<file path="src/rtl/instr_fetch_ctrl.sv">
// Instruction fetch controller: issues one fetch at a time to instruction
// memory, waits a fixed latency, captures the word into a 2-entry buffer
// and presents the buffer head to decode. Redirects flush and re-steer.
module instr_fetch_ctrl #(
  parameter int unsigned MEM_LAT   = 2,
  parameter int unsigned MEM_BYTES = 40,
  parameter int unsigned RESET_PC  = 0
) (
  input  logic        clk,
  input  logic        rst_n,
  input  logic        halt,
  input  logic        redirect_valid,
  input  logic [31:0] redirect_pc,
  output logic [31:0] imem_addr,
  input  logic [31:0] imem_instr,
  output logic        fetch_valid,
  input  logic        fetch_ready,
  output logic [31:0] fetch_instr,
  output logic [31:0] fetch_pc,
  output logic        addr_err
);

  localparam int unsigned CNT_W      = 4;
  localparam int unsigned ADDR_W     = 32;
  localparam logic [ADDR_W-1:0] RESET_ADDR = ADDR_W'(RESET_PC);
  localparam logic [CNT_W-1:0]  LAT_LOAD   = CNT_W'(MEM_LAT - 1);
  localparam logic [ADDR_W:0]   MEM_LIMIT  = (ADDR_W+1)'(MEM_BYTES);

  typedef enum logic {
    IDLE = 1'b0,
    WAIT = 1'b1
  } state_t;

  state_t state_q, state_d;

  logic [ADDR_W-1:0] pc_q;
  logic [CNT_W-1:0]  cnt_q;
  logic [1:0]        count_q;
  logic              wr_ptr_q;
  logic              rd_ptr_q;
  logic [31:0]       buf_instr_q [2];
  logic [31:0]       buf_pc_q    [2];
  logic              addr_err_q;

  logic              issue;
  logic              capture;
  logic              pop;
  logic [ADDR_W:0]   pc_plus4;
  logic [ADDR_W-1:0] pc_seq_next;
  logic              redirect_oob;
  logic [ADDR_W-1:0] redirect_target;

  // Sequential successor of pc with wrap at the end of instruction memory
  always_comb begin
    pc_plus4    = {1'b0, pc_q} + (ADDR_W+1)'(4);
    pc_seq_next = (pc_plus4 >= MEM_LIMIT) ? RESET_ADDR : pc_plus4[ADDR_W-1:0];
  end

  // Redirect target: word-aligned, out-of-range targets fall back to reset pc
  always_comb begin
    redirect_oob    = ({1'b0, redirect_pc} >= MEM_LIMIT);
    redirect_target = redirect_oob ? RESET_ADDR : {redirect_pc[31:2], 2'b00};
  end

  // FSM state register
  always_ff @(posedge clk) begin
    if (!rst_n) begin
      state_q <= IDLE;
    end else begin
      state_q <= state_d;
    end
  end

  // Next-state and issue/capture decode; redirect overrides everything
  always_comb begin
    state_d = state_q;
    issue   = 1'b0;
    capture = 1'b0;
    case (state_q)
      IDLE: begin
        if (!halt && (count_q < 2'd2)) begin
          issue   = 1'b1;
          state_d = WAIT;
        end
      end
      WAIT: begin
        if (cnt_q == '0) begin
          capture = 1'b1;
          state_d = IDLE;
        end
      end
      default: state_d = IDLE;
    endcase
    if (redirect_valid) begin
      issue   = 1'b0;
      capture = 1'b0;
      state_d = IDLE;
    end
  end

  assign fetch_valid = (count_q != 2'd0);
  assign pop         = fetch_valid && fetch_ready && !redirect_valid;

  // PC, latency counter and error pulse
  always_ff @(posedge clk) begin
    if (!rst_n) begin
      pc_q       <= RESET_ADDR;
      cnt_q      <= '0;
      addr_err_q <= 1'b0;
    end else if (redirect_valid) begin
      pc_q       <= redirect_target;
      cnt_q      <= '0;
      addr_err_q <= redirect_oob;
    end else begin
      addr_err_q <= 1'b0;
      if (issue) begin
        cnt_q <= LAT_LOAD;
      end else if ((state_q == WAIT) && (cnt_q != '0)) begin
        cnt_q <= cnt_q - CNT_W'(1);
      end
      if (capture) begin
        pc_q <= pc_seq_next;
      end
    end
  end

  // Two-entry fetch buffer; a redirect flushes it
  always_ff @(posedge clk) begin
    if (!rst_n) begin
      count_q  <= 2'd0;
      wr_ptr_q <= 1'b0;
      rd_ptr_q <= 1'b0;
      for (int i = 0; i < 2; i++) begin
        buf_instr_q[i] <= '0;
        buf_pc_q[i]    <= '0;
      end
    end else if (redirect_valid) begin
      count_q  <= 2'd0;
      wr_ptr_q <= 1'b0;
      rd_ptr_q <= 1'b0;
    end else begin
      if (capture) begin
        buf_instr_q[wr_ptr_q] <= imem_instr;
        buf_pc_q[wr_ptr_q]    <= pc_q;
        wr_ptr_q              <= ~wr_ptr_q;
      end
      if (pop) begin
        rd_ptr_q <= ~rd_ptr_q;
      end
      case ({capture, pop})
        2'b10:   count_q <= count_q + 2'd1;
        2'b01:   count_q <= count_q - 2'd1;
        default: count_q <= count_q;
      endcase
    end
  end

  assign imem_addr   = pc_q;
  assign fetch_instr = buf_instr_q[rd_ptr_q];
  assign fetch_pc    = buf_pc_q[rd_ptr_q];
  assign addr_err    = addr_err_q;

endmodule

</file>
<file path="config.mk">
export PLATFORM = asap7
export DESIGN_NAME = instr_fetch_ctrl
export DESIGN_NICKNAME = d
export VERILOG_FILES = /design/src/rtl/instr_fetch_ctrl.sv
export SDC_FILE = /design/constraint.sdc
export NUM_CORES = 1
export LEC_CHECK = 0
export ABC_AREA = 1
export ABC_CLOCK_PERIOD_IN_PS = 299
export BUFFER_PORTS_ARGS = -buffer_cell BUFx2_ASAP7_75t_R
export CAP_MARGIN = 20
export CORE_AREA = 2 2 18.8 19
export CORNER = TC
export CTS_BUF_LIST = BUFx16f_ASAP7_75t_R
export DETAILED_ROUTE_END_ITERATION = 8
export DIE_AREA = 0 0 20.8 21
export GPL_ROUTABILITY_DRIVEN = 0
export GPL_TIMING_DRIVEN = 1
export SLEW_MARGIN = 40
export SYNTH_ARGS = -nofsm -noshare
export SYNTH_HDL_FRONTEND = slang
export SYNTH_SLANG_ARGS = --single-unit
</file>
<file path="constraint.sdc">
# times in ps, capacitances in fF
create_clock -name clk -period 299 [get_ports clk]
set_input_delay 59.8 -clock clk [delete_from_list [all_inputs] [get_ports clk]]
set_output_delay 59.8 -clock clk [all_outputs]
set_load 2 [all_outputs]
</file>
After elaboration in Yosys (flattened, before gate mapping)

Memory sizes are Yosys's and may differ from the RTL's. A register that Yosys moved wholly into a read port is not among the register bits.
Cells that the tools add are included.

Word-level logic and storage cells: 70
Memory bits (writable): 128
Register bits: 42
Output and inout bits: 98
Memories kept: 2
Bits of input ports: 69

Memories:

| memory      | depth | bits a word | rd ports | clocked after Yosys merged registers in | wr ports | RTL line | RTL |
|---|---|---|---|---|---|---|---|
| buf_instr_q | 2     | 32          | 1        | 1                                       | 2        | 41       | `logic [31:0] buf_instr_q [2];` |
| buf_pc_q    | 2     | 32          | 1        | 1                                       | 2        | 42       | `logic [31:0] buf_pc_q [2];` |

Reductions and logical operators: 17
Add/sub/neg operators: 4
Bitwise logic cells: 4
$lt $le $gt $ge: 3
Mux-type cells: 30
Equal/unequal tests: 2

Operators with widths:

| operator                                                                             | count |
|---|---|
| 32-bit 2-to-1 mux                                                                    | 6 |
| 32-bit OR reduction                                                                  | 2 |
| 32-bit by 3-bit adder with 33-bit output, second input constant                      | 1 |
| 33-bit by 6-bit greater-or-equal comparator with 1-bit output, second input constant | 1 |
| 32-bit by 6-bit greater-or-equal comparator with 1-bit output, second input constant | 1 |
| 1-bit 2-to-1 mux                                                                     | 22 |
| 2-bit nonzero test                                                                   | 4 |
| 1-bit logical AND                                                                    | 4 |
| 4-bit zero test                                                                      | 1 |
| 1-bit NOT                                                                            | 4 |
| 2-bit one-hot mux with 2 select lines                                                | 1 |
| 4-bit nonzero test                                                                   | 1 |
| 4-bit by 1-bit subtractor with 4-bit output, second input constant                   | 1 |
| 3-bit OR reduction                                                                   | 1 |
| 2-bit by 1-bit adder with 2-bit output, second input constant                        | 1 |
| 2-bit by 1-bit equality test with 1-bit output, second input constant                | 1 |
| 2-bit equality test, second input constant                                           | 1 |
| 1-bit zero test                                                                      | 2 |
| 2-bit less-than comparator, second input constant                                    | 1 |
| 1-bit one-hot mux with 2 select lines                                                | 1 |
| 2-bit AND reduction                                                                  | 1 |
| 2-bit OR reduction                                                                   | 1 |
| 2-bit by 1-bit subtractor with 2-bit output, second input constant                   | 1 |

Longest topological paths before layout

Word-level depth: 10
Mapped depth: 9
Gate-level depth less buffers: 7

Worst setup path after synthesis

OpenSTA, ideal clock, no wires.

Path type: reg2reg
Start: reg cnt_q[1]
End: mem buf_instr_q[0][10]
Clock period less this slack: 263.5 ps
Buffers on the path: 1
Setup time: 21.2 ps
Stages on the path, launching flop included: 9
Data arrival time: 242.3 ps
Required time: 277.8 ps
Setup slack: 35.5 ps
Path through: DFFHQNx1 -> NAND3x2 -> NOR3x2 -> NAND2x2 -> INVx2 -> NAND2x2 -> NAND2x2 -> BUFx12f -> OAI21x1

RTL lines:

| what                   | RTL line | RTL |
|---|---|---|
| start, declared        | 37       | `logic [CNT_W-1:0] cnt_q;` |
| start signal, assigned | 119      | `cnt_q <= cnt_q - CNT_W'(1);` |
| end, declared          | 41       |  |

==> results.sh <==
export IMPL_status="finished clean"
export IMPL_io_buffers=108
export IMPL_via_per_inst=5.644
export IMPL_syn_to_final_growth_pct=16.43
export IMPL_crit_chain="BUFx24 > NOR2x1 > AO21x1 > BUFx2"
export IMPL_clock_skew_ps=4.382
export IMPL_drt_initial_drc_count=71
export IMPL_synthCells=586
export IMPL_synth_compound_area_share_pct=21.51
export IMPL_grt_pass1_vias=4565
export IMPL_synth_fa_ha_area_share_pct=0
export IMPL_grtUsageTotal_pct=4.262
export IMPL_die_x_microns=20.80
export IMPL_detail_route_antenna_nets=0
export IMPL_internal_power_w=0.0005968
export IMPL_crit_arrival_ps=232
export IMPL_hold_buffers=0
export IMPL_async_reset_ff_share_pct=0
export IMPL_synthSimpleGateAreaFrac_pct=24.08
export IMPL_comb_power_share_pct=10.0
export IMPL_critPathMaxFanout=72
export IMPL_synth_cell_types=26
export IMPL_nNetsFinal=753
export IMPL_finalHoldViolations=0
export IMPL_synth_area_sq_um=69.40
export IMPL_clk_latency_ps=49
export IMPL_finalSetupViolCount=0
export IMPL_cap_violations=0
export IMPL_dp_slack_ps=4.182
export IMPL_fin_util_pct=28.83
export IMPL_routed_wl_microns=1530
export IMPL_worstMarginPinSlew_ps=134.4
export IMPL_syn_area_per_cell_sq_um=0.1184
export IMPL_slew_viol_final=0
export IMPL_placed_cells=797
export IMPL_design_area_sq_um=80.80
export IMPL_ys_warn_count=1
export IMPL_synth_top_area_share_pct=36.55
export IMPL_cp_slowest_cell="DFFHQNx2"
export IMPL_cts_resized=0
export IMPL_max_freq_mhz=3424
export IMPL_layout_cells_non_filler=812
export IMPL_fin_ws_ps=6.928
export IMPL_yosys_area_share_xor_xnor_pct=0.6933
export IMPL_power_clock_fraction_pct=44.7
export IMPL_cts_buffers_inserted=9
export IMPL_ys_flop_type="DFFHQNx1"
export IMPL_io_pins=167
export IMPL_synth_comb_area_leader="simple AND/OR/NAND/NOR gates"
export IMPL_clockRootBuffer="BUFx16f"
export IMPL_cts_setup_buffers=0
export IMPL_die_y_microns=21
export IMPL_start_kind="flip-flop"
export IMPL_cp_buffers_inverters=2
export IMPL_place_area_sq_um=77.07
export IMPL_yosysSeqAreaShare_pct=36.55
export IMPL_end_kind="output port"
export IMPL_cts_tree="built"
export IMPL_num_antenna_cells=0
export IMPL_core_sq_um=280.2
export IMPL_synth_top_cell_by_area="DFFHQNx1"
export IMPL_path_clk_slew_ps=12
export IMPL_start_util_pct=24.77
export IMPL_htree_levels=3
export IMPL_required_ps=239
export IMPL_tns_ps=0
export IMPL_dieArea_sq_um=436.8
export IMPL_hold_class="input port to flip-flop"
export IMPL_power_density_nw_per_um2=9798
export IMPL_period_minus_slack_ps=292.1
export IMPL_ir_drop_uv=3481
export IMPL_yosysMostFrequentCell="INVx1"
export IMPL_path_class="flip-flop to output port"
export IMPL_dr_total_vias=4583
export IMPL_grt_overflow=0
export IMPL_post_dp_hpwl_microns=1163
export IMPL_drc=0
export IMPL_net_switching_power_w=0.0001948
export IMPL_p_sw_share_pct=24.60
export IMPL_critPathTopFamily="buffers and inverters"
export IMPL_clock_sinks=87
export IMPL_synth_seq_cells=87
export IMPL_grt_pass1_wl_microns=2341
export IMPL_power_frac_seq_pct=45.3
export IMPL_rsz0062_at_grt="true"
export IMPL_rows=62
export IMPL_ys_top_cells_by_count="INVx1 (89), DFFHQNx1 (87), BUFx2 (79), OAI21x1 (77), OR3x1 (74)"
export IMPL_cellLeakagePower_nw=74.11
export IMPL_clk_path_buf_depth=2
export IMPL_drive_gt1_share_pct=23.98
export IMPL_drt_first_pass_iters=3
export IMPL_grt_max_degree=73
export IMPL_ys_top_cells_by_area="DFFHQNx1 (37%), OAI21x1 (13%), OR3x1 (9.3%)"
export IMPL_max_stage_delay_ps=60
export IMPL_wl_per_cell_microns=1.884
export IMPL_finalCritPeriodShare_pct=97.68
export IMPL_relSlewSlack_pct=58.00
[flip-flops by register name, summed over array words and instances (netlist names), named ones only]
name and cells:
rd_ptr_q 1, cnt_q 4, count_q 2, buf_pc_q 8
addr_err 1, wr_ptr_q 1, imem_addr 4, state_q 1
buf_instr_q 64
[cells by family (layout without fill, tap and decap cells)]
logic type      count (synthesis)  after routing
simple gates                  176            176
other cells                     1             56
xor+xnor                        3              3
flops                          87             87
compound gates                139            139
buf+inv                       180            227
[power groups by stage]
stage	Sequential (W)	Clock, W	Combinational, W
2_1_floorplan	0.000366	0	0.0000715
4_1_cts	0.000359	0.000360	0.0000798
3_5_place_dp	0.000367	0	0.0000797
3_3_place_gp	0.000367	0	0.0000796
6_report	0.000358	0.000354	0.0000795
5_1_grt	0.000358	0.000371	0.0000853
[worst register-to-register path, stage delays in order, from the launching register on]
cell,delay [ps]
DFFHQNx1,68
NAND3x2,32
NOR3x2,23
NAND2x2,21
INVx2,14
NAND2x2,16
NAND2x2,29
BUFx6f,40
OAI21x1,17
[path summary, 6_finish.rpt]
kind / depth (start not counted) / endpoint / start / slack, ps
max reg2reg: 8 / buf_instr_q[0][20] / cnt_q[2] / 25
min reg2reg: 1 / buf_instr_q[0][3] / buf_instr_q[0][3] / 51
min: 3 / imem_addr[2] / redirect_pc[2] / 42
max: 4 / fetch_instr[10] / flip-flop / 7
[cells in the final DEF, fill, tap and decap left out, types with 8 or more instances in the layout]
master,netlist,routed
OA21x2,8,8
NAND2x1,22,22
AO21x1,42,41
DFFHQNx1,87,86
AOI21x1,9,9
OAI21x1,77,77
INVx1,89,89
NOR2x1,60,56
BUFx16f,0,9
NAND3x1,8,8
TIELOx1,1,56
OR3x1,74,74
BUFx2,79,108
[cell type report]
class                           count  area, sq um
Tap cell                          124        3.616
Timing Repair Buffer              121        9.710
Tie cell                           56        2.449
Fill cell                        1368        199.4
Clock inverter                      6       0.3791
Clock buffer                        9        2.887
Multi-Input combinational cell    318        32.37
Inverter                           91        4.010
Sequential cell                    87        25.38
[stage by stage]
stage          hold slack, ps   power, W
3_3_place_gp            51.23  0.0004469
4_1_cts                 40.51  0.0007986
3_5_place_dp            51.60  0.0004471
6_report                42.12  0.0007917
2_1_floorplan           50.17  0.0004377
5_1_grt                 41.82  0.0008143
[layer usage]
layer  part of all wire (%)  track usage, %  vias to the layer above  wire, microns
M7                        0               0                        -              0
M6                        0               0                        0              0
M5                      6.3           1.561                        0             97
M4                       11           2.767                       99            169
M3                       43           8.117                      215            665
M2                       39           8.478                     2322            598
M1                        -               -                     1947              -
Power figures use the tool's default switching activity.
